`src/rtl/seq_muldiv.sv`:
```
`default_nettype none
// ============================================================================
//  Module      : seq_muldiv
//  Description : Iterative signed/unsigned multiply/divide unit. Radix-2 Booth
//                multiply and restoring divide, one result bit per cycle,
//                start/done handshake with busy and divide-by-zero flags.
//  Revision    : 1.0 - initial release
// ============================================================================
module seq_muldiv #(
    parameter int WIDTH = 8
) (
    input  logic                 clk,
    input  logic                 rst,
    input  logic                 start,
    input  logic [1:0]           op,
    input  logic [WIDTH-1:0]     operand_a,
    input  logic [WIDTH-1:0]     operand_b,
    output logic [2*WIDTH-1:0]   result,
    output logic                 busy,
    output logic                 done,
    output logic                 div_by_zero
);

    localparam int CW = $clog2(WIDTH + 1);

    typedef enum logic [1:0] {
        S_IDLE = 2'd0,
        S_RUN  = 2'd1,
        S_FIX  = 2'd2,
        S_DONE = 2'd3
    } state_t;

    state_t               state_q, state_d;
    logic [1:0]           op_q, op_d;
    logic [CW-1:0]        cnt_q, cnt_d;
    // Booth: accumulator (high half); divide: partial remainder
    logic [WIDTH:0]       acc_q, acc_d;
    // Booth: multiplier shifting into product low half; divide: dividend -> quotient
    logic [WIDTH-1:0]     lo_q, lo_d;
    logic                 qm1_q, qm1_d;
    // Booth: extended multiplicand; divide: divisor magnitude
    logic [WIDTH:0]       mcand_q, mcand_d;
    logic [WIDTH-1:0]     orig_a_q, orig_a_d;
    logic                 qneg_q, qneg_d;
    logic                 rneg_q, rneg_d;
    logic                 bmsb_q, bmsb_d;
    logic [2*WIDTH-1:0]   result_q, result_d;
    logic                 dbz_q, dbz_d;

    // Operand preparation at accept time
    logic                 is_signed;
    logic                 a_neg, b_neg;
    logic [WIDTH-1:0]     a_mag, b_mag;

    assign is_signed = ~op[0];
    assign a_neg     = is_signed & operand_a[WIDTH-1];
    assign b_neg     = is_signed & operand_b[WIDTH-1];
    assign a_mag     = a_neg ? -operand_a : operand_a;
    assign b_mag     = b_neg ? -operand_b : operand_b;

    // Per-iteration datapath terms
    logic [WIDTH:0]       booth_sum;
    logic [WIDTH:0]       div_shift;
    logic                 div_ge;
    logic [2*WIDTH-1:0]   mul_res;
    logic [WIDTH-1:0]     q_fix, r_fix;

    // Booth add/sub term, restoring-divide trial subtract and final fix-ups
    always_comb begin
        case ({lo_q[0], qm1_q})
            2'b01:   booth_sum = acc_q + mcand_q;
            2'b10:   booth_sum = acc_q - mcand_q;
            default: booth_sum = acc_q;
        endcase
        div_shift = {acc_q[WIDTH-1:0], lo_q[WIDTH-1]};
        div_ge    = (div_shift >= mcand_q);
        // The Booth loop treats the multiplier as signed; an unsigned multiplier
        // with its MSB set needs multiplicand*2^WIDTH added back.
        mul_res   = {acc_q[WIDTH-1:0], lo_q}
                  + (bmsb_q ? {mcand_q[WIDTH-1:0], {WIDTH{1'b0}}} : {2*WIDTH{1'b0}});
        q_fix     = qneg_q ? -lo_q : lo_q;
        r_fix     = rneg_q ? -acc_q[WIDTH-1:0] : acc_q[WIDTH-1:0];
    end

    // Next-state and datapath update
    always_comb begin
        state_d  = state_q;
        op_d     = op_q;
        cnt_d    = cnt_q;
        acc_d    = acc_q;
        lo_d     = lo_q;
        qm1_d    = qm1_q;
        mcand_d  = mcand_q;
        orig_a_d = orig_a_q;
        qneg_d   = qneg_q;
        rneg_d   = rneg_q;
        bmsb_d   = bmsb_q;
        result_d = result_q;
        dbz_d    = dbz_q;

        case (state_q)
            S_IDLE, S_DONE: begin
                state_d = S_IDLE;
                if (start) begin
                    state_d  = S_RUN;
                    op_d     = op;
                    cnt_d    = CW'(WIDTH);
                    acc_d    = '0;
                    qm1_d    = 1'b0;
                    orig_a_d = operand_a;
                    result_d = '0;
                    dbz_d    = 1'b0;
                    if (op[1]) begin
                        lo_d    = a_mag;
                        mcand_d = {1'b0, b_mag};
                        qneg_d  = a_neg ^ b_neg;
                        rneg_d  = a_neg;
                        bmsb_d  = 1'b0;
                    end else begin
                        lo_d    = operand_b;
                        mcand_d = {a_neg, operand_a};
                        qneg_d  = 1'b0;
                        rneg_d  = 1'b0;
                        bmsb_d  = op[0] & operand_b[WIDTH-1];
                    end
                end
            end
            S_RUN: begin
                cnt_d = cnt_q - CW'(1);
                if (op_q[1]) begin
                    acc_d = div_ge ? (div_shift - mcand_q) : div_shift;
                    lo_d  = {lo_q[WIDTH-2:0], div_ge};
                end else begin
                    acc_d = {booth_sum[WIDTH], booth_sum[WIDTH:1]};
                    lo_d  = {booth_sum[0], lo_q[WIDTH-1:1]};
                    qm1_d = lo_q[0];
                end
                if (cnt_q == CW'(1)) begin
                    state_d = S_FIX;
                end
            end
            S_FIX: begin
                state_d = S_DONE;
                if (!op_q[1]) begin
                    result_d = mul_res;
                    dbz_d    = 1'b0;
                end else if (mcand_q == '0) begin
                    result_d = {orig_a_q, {WIDTH{1'b1}}};
                    dbz_d    = 1'b1;
                end else begin
                    result_d = {r_fix, q_fix};
                    dbz_d    = 1'b0;
                end
            end
            default: state_d = S_IDLE;
        endcase
    end

    // State and datapath registers with synchronous reset
    always_ff @(posedge clk) begin
        if (rst) begin
            state_q  <= S_IDLE;
            op_q     <= '0;
            cnt_q    <= '0;
            acc_q    <= '0;
            lo_q     <= '0;
            qm1_q    <= 1'b0;
            mcand_q  <= '0;
            orig_a_q <= '0;
            qneg_q   <= 1'b0;
            rneg_q   <= 1'b0;
            bmsb_q   <= 1'b0;
            result_q <= '0;
            dbz_q    <= 1'b0;
        end else begin
            state_q  <= state_d;
            op_q     <= op_d;
            cnt_q    <= cnt_d;
            acc_q    <= acc_d;
            lo_q     <= lo_d;
            qm1_q    <= qm1_d;
            mcand_q  <= mcand_d;
            orig_a_q <= orig_a_d;
            qneg_q   <= qneg_d;
            rneg_q   <= rneg_d;
            bmsb_q   <= bmsb_d;
            result_q <= result_d;
            dbz_q    <= dbz_d;
        end
    end

    assign result      = result_q;
    assign div_by_zero = dbz_q;
    assign busy        = (state_q == S_RUN) || (state_q == S_FIX);
    assign done        = (state_q == S_DONE);

endmodule
`default_nettype wire

```
`config.mk`:
```
export PLATFORM = asap7
export DESIGN_NAME = seq_muldiv
export DESIGN_NICKNAME = d
export VERILOG_FILES = /design/src/rtl/seq_muldiv.sv
export SDC_FILE = /design/constraint.sdc
export NUM_CORES = 1
export LEC_CHECK = 0
export BUFFER_PORTS_ARGS = -buffer_cell BUFx4_ASAP7_75t_R
export CORE_MARGIN = 1
export CORE_UTILIZATION = 45
export CORNER = WC
export CTS_CLUSTER_DIAMETER = 15
export DETAILED_ROUTE_END_ITERATION = 6
export HOLD_SLACK_MARGIN = 15.0
export PLACE_DENSITY = 0.65
export SYNTH_ARGS = -nofsm -noshare
export SYNTH_HDL_FRONTEND = slang
export SYNTH_SLANG_ARGS = --single-unit
```
`constraint.sdc`:
```
# times in ps, capacitances in fF
create_clock -name clk -period 750 [get_ports clk]
set_input_delay 150 -clock clk [delete_from_list [all_inputs] [get_ports clk]]
set_output_delay 150 -clock clk [all_outputs]
set_load 2 [all_outputs]
```
Yosys cells after proc, flatten, opt, wreduce, memory -nomap -nowiden
Cells that the tools add are included.
{"block": "totals", "output_inout_bits": 19, "input_bits": 21, "elab_cells": 80, "register_bits": 63}
{"block": "op_classes", "n_mux": 33, "magnitude_cmp": 1, "reduce_logical": 10, "bitwise": 5, "n_eq_ne": 9, "n_addsub": 9}
{"cell": "16-bit 2-to-1 mux", "count": 4}
{"cell": "8-bit 2-to-1 mux", "count": 7}
{"cell": "9-bit 2-to-1 mux", "count": 4}
{"cell": "9-bit case mux with 2 select lines", "count": 2}
{"cell": "8-bit negation", "count": 4}
{"cell": "16-bit case mux with 2 select lines", "count": 1}
{"cell": "9-bit subtractor", "count": 2}
{"cell": "16-bit adder", "count": 1}
{"cell": "8-bit case mux with 2 select lines", "count": 1}
{"cell": "9-bit adder", "count": 1}
{"cell": "9-bit greater-or-equal comparator", "count": 1}
{"cell": "9-bit logical NOT", "count": 1}
{"cell": "1-bit 2-to-1 mux", "count": 8}
{"cell": "4-bit case mux with 2 select lines", "count": 1}
{"cell": "2-bit == test, second input constant", "count": 3}
{"cell": "2-bit inequality test, second input constant", "count": 3}
{"cell": "2-bit case mux with 3 select lines", "count": 1}
{"cell": "2-bit AND reduction", "count": 3}
{"cell": "2-bit by 1-bit == test with 1-bit output, second input constant", "count": 2}
{"cell": "4-bit by 1-bit == test with 1-bit output, second input constant", "count": 1}
{"cell": "4-bit 2-to-1 mux", "count": 1}
{"cell": "1-bit case mux with 2 select lines", "count": 2}
{"cell": "2-bit nonzero test", "count": 2}
{"cell": "4-bit by 1-bit subtractor with 4-bit output, second input constant", "count": 1}
{"cell": "8 further kinds", "count": 10}

Longest topological paths before layout
Gate-level depths: netlist (run 1).
{"block": "depth", "word_depth": 6, "ltp_mapped": 16}

Worst setup path after synthesis (run 1)
Ideal clock, no wire load.
{"block": "synth_timing", "kind": "reg-to-reg", "from": "reg acc_q[0]", "to": "reg result_q[15], in the netlist result[15]", "arrival_time_ps": 701.2, "setup_time_ps": 28.3, "slack_ps": 20.4, "path_stages_with_launch": 17, "period_less_slack_ps": 729.6, "t_required_ps": 721.7, "path_cell_list": "DFFHQNx1 -> BUFx2 -> OR3x1 -> BUFx2 -> FAx1 -> INVx1 -> AO221x1 -> AO21x1 -> OA21x2 -> FAx1 -> FAx1 -> INVx1 -> FAx1 -> XOR2x2 -> XNOR2x2 -> AOI211x1 -> OA21x2"}
{"block": "synth_via", "elab_chain_cells": 5}
{"item": "start, declared", "line_no": "37", "rtl": "logic [WIDTH:0] acc_q, acc_d;"}
{"item": "start signal, assigned", "line_no": "165", "rtl": "acc_q <= '0;"}
{"item": "start signal, assigned", "line_no": "179", "rtl": "acc_q <= acc_d;"}
{"item": "8-bit negation", "line_no": "82", "rtl": "r_fix = rneg_q ? -acc_q[WIDTH-1:0] : acc_q[WIDTH-1:0];"}
{"item": "8-bit 2-to-1 mux", "line_no": "82"}
{"item": "16-bit 2-to-1 mux", "line_no": "147", "rtl": "end else if (mcand_q == '0) begin"}
{"item": "16-bit 2-to-1 mux *", "line_no": "144", "rtl": "if (!op_q[1]) begin"}
{"item": "16-bit case mux with 2 select lines *", "line_no": "101", "rtl": "case (state_q)"}
{"item": "end signal, assigned", "line_no": "187", "rtl": "result_q <= result_d;"}
{"item": "end, declared", "line_no": "47", "rtl": "logic [2*WIDTH-1:0] result_q, result_d;"}
Every way passes the cells marked *; elsewhere a longest branch is shown, timed or not.
A chain may end at the register's enable or synchronous reset.

Final worst setup path (run 1)
{"block": "layout_timing", "from": "reg bmsb_q", "to": "reg result_q[15], in the netlist result[15]"}
{"block": "layout_via", "elab_chain_cells": 4}
{"item": "start, declared", "line_no": "46", "rtl": "logic bmsb_q, bmsb_d;"}
{"item": "start signal, assigned", "line_no": "186", "rtl": "bmsb_q <= bmsb_d;"}
{"item": "16-bit 2-to-1 mux", "line_no": "80", "rtl": "+ (bmsb_q ? {mcand_q[WIDTH-1:0], {WIDTH{1'b0}}} : {2*WIDTH{1'b0}});"}
{"item": "16-bit adder", "line_no": "80"}
{"item": "16-bit 2-to-1 mux", "line_no": "144"}
{"item": "16-bit case mux with 2 select lines", "line_no": "101"}
Every way passes these cells.

==> metrics.csv, run 1 <==
metric,value,unit
status,finished clean,
synth.distinct_cells,44,
yosys_register_bits,62,
seqPwrFrac,26.2,%
cp_max_fo,3,
fin_setup_tns,0,ps
arrival,768,ps
grt_use_total,9.15,%
m3WireLength,885,um
drive_gt1_share,44.3,%
grt_pass1_vias,5365,
dr_wl_m4,151,um
crit_chain,"OR3x1, FAx1, INVx1, AO221x1, AO21x1, OA21x2, FAx1, FAx1, INVx1, FAx1, XOR2x2, XNOR2x2, AOI211x1, OA21x2",
wl_per_cell,2.30,um
max-slew-margin-rel,29.9,%
hold_viol_final,0,
layout.nets,711,
maxSlewViolCount,0,
setup_ws,55.1,ps
finalCoreUtilization,48.7,%
clk_path_buf_depth,2,
dp_hpwl,1400,um
dr.pass1.iters,4,
cts_num_sinks,62,
intPower,0.248,mW
grt_max_degree,38,
switching_share,38.7,%
p_switching,0.157,mW
via_count,5924,
die_area,239,um^2
syn-mean-instance-area,0.120,um^2
clk_pin_slew,35,ps
peakVddDrop,0.00126,V
crit_cells,14,
die_x,15.5,um
detail-route-antenna-nets,0,
ios,40,
finalCritPeriodShare,92.6,%
mostFrequentLayoutCells,"DFFHQNx1 (62), INVx1 (51), OA211x2 (51)",
cp-start-kind,flip-flop,
whs_path_depth,2,
clockRootBuffer,BUFx4,
diodes,0,
critPathBufInv,2,
leakage,1070,nW
worst_pin_slew,224,ps
cts-resized-gates,0,
cts_buffers,9,
grt_pass1_wl,2820,um
cts-hold-fix-buffers,0,
coreArea,177,um^2
syn_nets,711,
cp_slowest_stage_delay,90,ps
holdCritPathClass,flip-flop to flip-flop,
cts_tree,done,
gp_congestion,0.576,
cpLargestDelayFamily,adder cells,
worstSkewPairLatency,94,ps
rsz0062_at_grt,false,
drt_iter0_markers,188,
layout_commonest_cell,DFFHQNx1,
cts-htree-levels,3,
synth-seq-area-share,22.1,%
power,0.407,mW
dp_slack,57.4,ps
m2_length,735,um
syn-cell-area,81.6,um^2
r2r_cells,14,
grt_remaining_overflow,0,
cpMaxStageDelayCell,DFFHQNx1,
yosys_warnings,1,
fmax,1440,MHz
rrSetupSlack,55,ps
n_fill_cell,935,
drv_cap,0,
syn_inst,681,
cts_setup_buffers,0,
worstPathRequired,823,ps
portBuffers,39,
final-setup-viol-count,0,
crit_type,flip-flop to flip-flop,
initial_utilization,46.1,%
cp-end-kind,flip-flop,
wl,1800,um
clock_skew,7.24,ps
die_h,15.5,um
route.detailed.drc,0,
pwr-share-comb,57.3,%
syn2layout_area_growth,5.59,%
core.rowCount,49,
p_clk_share,16.5,%
avgViaCountPerCell,7.56,
cpMostUsedCell,FAx1,
power.density,4720,mW/mm^2
layout_min_cycle_time,695,ps
-- routing by layer --
metal  up-vias  track usage (%)
M7           -                0
M6           0                0
M5           2             2.07
M4          31             1.76
M3         341             18.3
M2        3251             22.1
M1        2299                -
-- per-stage QoR --
step                std cells  cell area, um^2  hold slack (ps)
global route              784             86.2              105
global placement          768             84.2              101
finish                    784             86.2              103
floorplan                 681             81.6             97.3
detailed placement        768             84.2              103
CTS                       784             86.2              103
-- worst min-delay path: cells and delay by family, from the launching register on --
family	cells	cell delay, ps
flops	1	82
compound gates	2	45
-- path summary, 6_finish.rpt --
kind,from,end
max,bmsb_q$_SDFFE_PP0P_,result[15]$_SDFFE_PP0P_
min,result[13]$_SDFFE_PP0P_,result[13]$_SDFFE_PP0P_
max reg2reg,bmsb_q$_SDFFE_PP0P_,result[15]$_SDFFE_PP0P_
min reg2reg,result[13]$_SDFFE_PP0P_,result[13]$_SDFFE_PP0P_
-- flip-flops by register name, indices dropped and copies added, names as in the netlist, 2 cells and up --
register / flops
orig_a_q: 8
mcand_q: 9
lo_q: 8
state_q: 2
acc_q: 9
cnt_q: 4
result: 16
-- synthesized netlist by cell type --
library cell / instances / area [um^2]
NOR3x1: 2 / 0.321
XNOR2x1: 4 / 0.700
INVx3: 2 / 0.146
AO22x1: 3 / 0.394
OR2x2: 15 / 1.31
OA33x2: 1 / 0.146
XNOR2x2: 46 / 7.38
AND5x1: 1 / 0.117
AND4x1: 7 / 0.714
AO32x1: 8 / 0.933
AND2x2: 37 / 3.24
OAI22x1: 8 / 1.17
DFFHQNx1: 62 / 18.1
AO21x1: 45 / 3.94
NOR2x2: 1 / 0.146
AND5x2: 1 / 0.292
AO221x1: 6 / 0.875
OA221x2: 1 / 0.233
OA222x2: 2 / 0.350
NOR2x1: 32 / 2.80
BUFx2: 64 / 4.67
AOI221x1: 2 / 0.408
OA21x2: 29 / 2.96
OR3x1: 35 / 3.06
BUFx6f: 9 / 1.31
BUFx3: 6 / 0.525
AOI211x1: 6 / 1.05
XOR2x2: 12 / 1.92
AO32x2: 1 / 0.131
OR4x1: 3 / 0.306
NAND2x1: 45 / 3.94
AND3x1: 25 / 2.19
AOI22x1: 1 / 0.146
MAJx2: 10 / 1.31
INVx2: 5 / 0.292
OAI21x1: 15 / 1.75
NAND3x1: 2 / 0.321
FAx1: 9 / 1.84
OA22x2: 4 / 0.583
OA31x2: 1 / 0.219
INVx4: 1 / 0.0875
AOI21x1: 10 / 1.17
OA211x2: 51 / 5.95
INVx1: 51 / 2.23
-- power by group through the flow --
| stage | logic (mW) | clock network (mW) | registers (mW) |
|---|---|---|---|
| 2_1_floorplan | 0.216 | 0 | 0.105 |
| 3_3_place_gp | 0.229 | 0 | 0.109 |
| 3_5_place_dp | 0.232 | 0 | 0.110 |
| 4_1_cts | 0.233 | 0.0672 | 0.106 |
| 5_1_grt | 0.243 | 0.0697 | 0.107 |
| 6_report | 0.233 | 0.0671 | 0.107 |
-- area by class of cell --
cell class	instances	area, um^2	area share (%)
sequential	62	18.1	21.0
clock buffer	11	1.56	1.81
tap	98	2.86	3.32
timing repair buffer	68	6.20	7.19
multi-input combinational	481	54.3	63.0
clock inverter	5	0.452	0.524
inverter	59	2.76	3.20
-- cell families (layout without fill, tap and decap cells) --
group,after synthesis,after routing,synth area share [%]
buffers and inverters,138,143,11.3
AND/OR/NAND/NOR,206,206,23.0
XOR/XNOR,62,62,12.3
flip-flops,62,62,22.1
AO/OA/AOI/OAI,194,194,27.4
adder cells (fa/ha/maj),19,19,3.86
(Power assumes the default switching activity.)
==> run 2, diff against run 1 <==
--- a/config.mk
+++ b/config.mk
@@ -5,6 +5,7 @@
 export SDC_FILE = /design/constraint.sdc
 export NUM_CORES = 1
 export LEC_CHECK = 0
+export ABC_AREA = 1
 export BUFFER_PORTS_ARGS = -buffer_cell BUFx4_ASAP7_75t_R
 export CORE_MARGIN = 1
 export CORE_UTILIZATION = 45
==> run 2 against run 1 <==
  * Non-clock buffer count is 14 lower
  * Flip-flop and latch count stayed put
  * Critical path depth stayed put
  * Worst setup slack better by 36 ps
  * Final cell count is 14% higher
  * Critical endpoint unchanged
  * Largest power group unchanged
==> metrics.csv, run 2 <==
metric,value,unit,change
status,finished clean,,
syn-mean-instance-area,0.112,um^2,-6.5%
arrival,729,ps,-38 ps
yosys.area.top_type_share,20.9,%,-1.2 points
wl,1930,um,+7.3%
leakage,1130,nW,+5.2%
fmax,1520,MHz,+5.5%
wl_per_cell,2.16,um,-6.1%
crit_type,flip-flop to flip-flop,,
p_clk_share,14.4,%,-2.1 points
m2_length,772,um,+5.0%
seqPwrFrac,25.5,%,-0.7 points
gp_congestion,0.604,,+5.0%
power.density,4660,mW/mm^2,-1.3%
holdCritPathClass,flip-flop to flip-flop,,
worstSkewPairLatency,94,ps,about the same
clk_path_buf_depth,2,,unchanged
rsz0062_at_grt,false,,
die_h,15.9,um,+2.5%
grt_pass1_wl,3050,um,+8.0%
layout_min_cycle_time,659,ps,-36.1 ps
crit_cells,14,,unchanged
synthArstFlopShare,0,%,unchanged
drt_iter0_markers,93,,-51%
dr_wl_m4,170,um,+13%
peakVddDrop,0.00152,V,+21%
route.detailed.drc,0,,unchanged
ios,40,,unchanged
gr-max-usage-layer,M2,,
crit_chain,"INVx1, NAND2x1, FAx1, MAJx2, AOI21x1, FAx1, FAx1, INVx1, FAx1, XNOR2x2, OAI21x1, AND3x1, OAI21x1, AOI21x1",,
diodes,0,,unchanged
largest_reg_flops,16,,unchanged
cpMostUsedCell,FAx1,,
syn2layout_area_growth,6.46,%,
intPower,0.231,mW,-7.1%
endpoint,result[15]$_SDFFE_PP0P_,,
mostFrequentLayoutCells,"INVx1 (99), AO21x1 (77), NOR2x1 (76)",,
clock_skew,7.02,ps,-0.225 ps
crit_start,bmsb_q$_SDFFE_PP0P_,,
dr.pass1.iters,4,,unchanged
power,0.429,mW,+5.3%
pwr-share-comb,60.2,%,+2.9 points
cts_tree,done,,
r2r-start,bmsb_q$_SDFFE_PP0P_,,
cts-htree-levels,3,,unchanged
initial_utilization,45.4,%,-0.67 points
clockRootBuffer,BUFx4,,
max-slew-margin-rel,28.0,%,-1.9 points
cts-hold-fix-buffers,0,,unchanged
gr-usage-m4,2.11,%,+0.35 points
portBuffers,39,,unchanged
syn_nets,801,,+13%
cts_buffers,9,,unchanged
yosys-top-cells-count,"INVx1 (99), AO21x1 (77), NOR2x1 (76), NAND2x1 (69), AOI21x1 (67)",,
cpMaxStageDelayCell,DFFHQNx1,,
grt_util_m2,23.2,%,+1.1 points
cts-resized-gates,0,,unchanged
maxSlewViolCount,0,,unchanged
worstPathRequired,821,ps,-2 ps
cp-end-kind,flip-flop,,
die_area,251,um^2,+5.1%
p_switching,0.197,mW,+25%
grt_pass1_vias,6014,,+12%
cts_setup_buffers,0,,unchanged
cp_slowest_stage_delay,100,ps,+10 ps
r2r_cells,14,,unchanged
coreArea,190,um^2,+7.4%
grt_use_total,9.68,%,+0.53 points
syn_inst,771,,+13%
syn-cell-area,86.4,um^2,+5.9%
n_fill_cell,1025,,+9.6%
clk_pin_slew,34,ps,-2 ps
switching_share,45.9,%,+7.2 points
detail-route-antenna-nets,0,,unchanged
use_m3,19.8,%,+1.4 points
drive_gt1_share,27.1,%,-17 points
grt_max_degree,32,,-16%
layout.nets,819,,+15%
reg2reg_to,result[15]$_SDFFE_PP0P_,,
rrSetupSlack,91,ps,+36 ps
ys_top_cells_by_area,"DFFHQNx1 (21%), AOI21x1 (9.0%), AO21x1 (7.8%), NOR2x1 (7.7%), NAND2x1 (7.0%)",,
dp_hpwl,1540,um,+9.9%
final-setup-viol-count,0,,unchanged
via_count,6406,,+8.1%
core.rowCount,51,,+4.1%
die_x,15.9,um,+2.5%
synth.distinct_cells,40,,-9.1%
m3WireLength,956,um,+8.0%
cp_max_fo,6,,+3
synth_top_flop_cell,DFFHQNx1,,
hold_viol_final,0,,unchanged
layout_commonest_cell,INVx1,,
cp-start-kind,flip-flop,,
cts_num_sinks,62,,unchanged
yosys.area.top_type,DFFHQNx1,,
grt_remaining_overflow,0,,unchanged
cpLargestDelayFamily,adder cells,,
worst_pin_slew,230,ps,+6.03 ps
avgViaCountPerCell,7.15,,-5.4%
finalCritPeriodShare,87.8,%,-4.8 points
synth.most_common_cell,INVx1,,
drv_cap,0,,unchanged
fin_setup_tns,0,ps,unchanged
critPathBufInv,2,,unchanged
yosys_register_bits,62,,unchanged
synth-seq-area-share,20.9,%,-1.2 points
yosys_warnings,1,,unchanged
==> run 2: changes by cell type after synthesis, sizes merged, moves of 11 or more <==
cell | previous run | this run
AOI21 | 10 | 67
BUF | 79 | 47
OR2 | 15 | 2
XNOR2 | 50 | 12
OAI21 | 15 | 48
NOR2 | 33 | 79
INV | 59 | 110
NAND2 | 45 | 76
AO21 | 45 | 77
XOR2 | 12 | 34
OR3 | 35 | 24
AND2 | 37 | 26
OA21 | 29 | 43
OA211 | 51 | 6
==> run 2: area by class of cell <==
| cell class | count | area, um^2 | share of cell area (%) |
|---|---|---|---|
| multi-input combinational | 552 | 59.0 | 64.2 |
| tap | 102 | 2.97 | 3.23 |
| sequential | 62 | 18.1 | 19.6 |
| clock inverter | 3 | 0.292 | 0.317 |
| inverter | 110 | 5.03 | 5.47 |
| clock buffer | 13 | 1.52 | 1.65 |
| timing repair buffer | 54 | 5.07 | 5.51 |
==> run 2: kinds of logic after synthesis <==
family | count (synthesis) | share of synthesized area, %
and+or+nand+nor | 238 | 25.4
adders and majority gates | 12 | 2.58
buffers and inverters | 157 | 10.8
DFF | 62 | 20.9
xor gates and xnor gates | 46 | 8.57
AOI/OAI and AO/OA | 256 | 31.8
==> run 2: worst min path at each step <==
stage                              from                        to  slack [ps]  cells after the start
5_1_grt        orig_a_q[7]$_SDFFE_PP0P_  orig_a_q[7]$_SDFFE_PP0P_          91                      1
3_5_place_dp   orig_a_q[7]$_SDFFE_PP0P_  orig_a_q[7]$_SDFFE_PP0P_          86                      1
3_3_place_gp   orig_a_q[7]$_SDFFE_PP0P_  orig_a_q[7]$_SDFFE_PP0P_          87                      1
4_1_cts        orig_a_q[7]$_SDFFE_PP0P_  orig_a_q[7]$_SDFFE_PP0P_          86                      1
2_1_floorplan  orig_a_q[7]$_SDFFE_PP0P_  orig_a_q[7]$_SDFFE_PP0P_          74                      1
6_report       orig_a_q[7]$_SDFFE_PP0P_  orig_a_q[7]$_SDFFE_PP0P_          87                      1
==> run 2: metal layers <==
| metal | vias up | share of wire [%] |
|---|---|---|
| M3 | 331 | 49 |
| M2 | 3518 | 40 |
| M5 | 0 | 1.7 |
| M7 | - | 0 |
| M1 | 2521 | - |
| M4 | 36 | 8.8 |
| M6 | 0 | 0 |
==> run 2: power by group through the flow <==
stage / Clock (mW) / Sequential (mW) / Combinational, mW
global route: 0.0649 / 0.110 / 0.270
detailed placement: 0 / 0.112 / 0.256
finish: 0.0617 / 0.109 / 0.258
CTS: 0.0620 / 0.109 / 0.257
global placement: 0 / 0.112 / 0.254
floorplan: 0 / 0.105 / 0.236
==> run 2: metrics by stage <==
stage / std cells / instance area [um^2] / hold WS [ps] / utilization (%) / worst slack, ps
3_3_place_gp: 880 / 90.2 / 86.8 / 47.4 / 111
6_report: 896 / 92.0 / 87.2 / 48.3 / 91.3
4_1_cts: 896 / 92.0 / 86.0 / 48.3 / 90.2
3_5_place_dp: 880 / 90.2 / 85.8 / 47.4 / 96.0
5_1_grt: 896 / 92.0 / 90.6 / 48.3 / 58.8
2_1_floorplan: 771 / 86.4 / 74.1 / - / 120
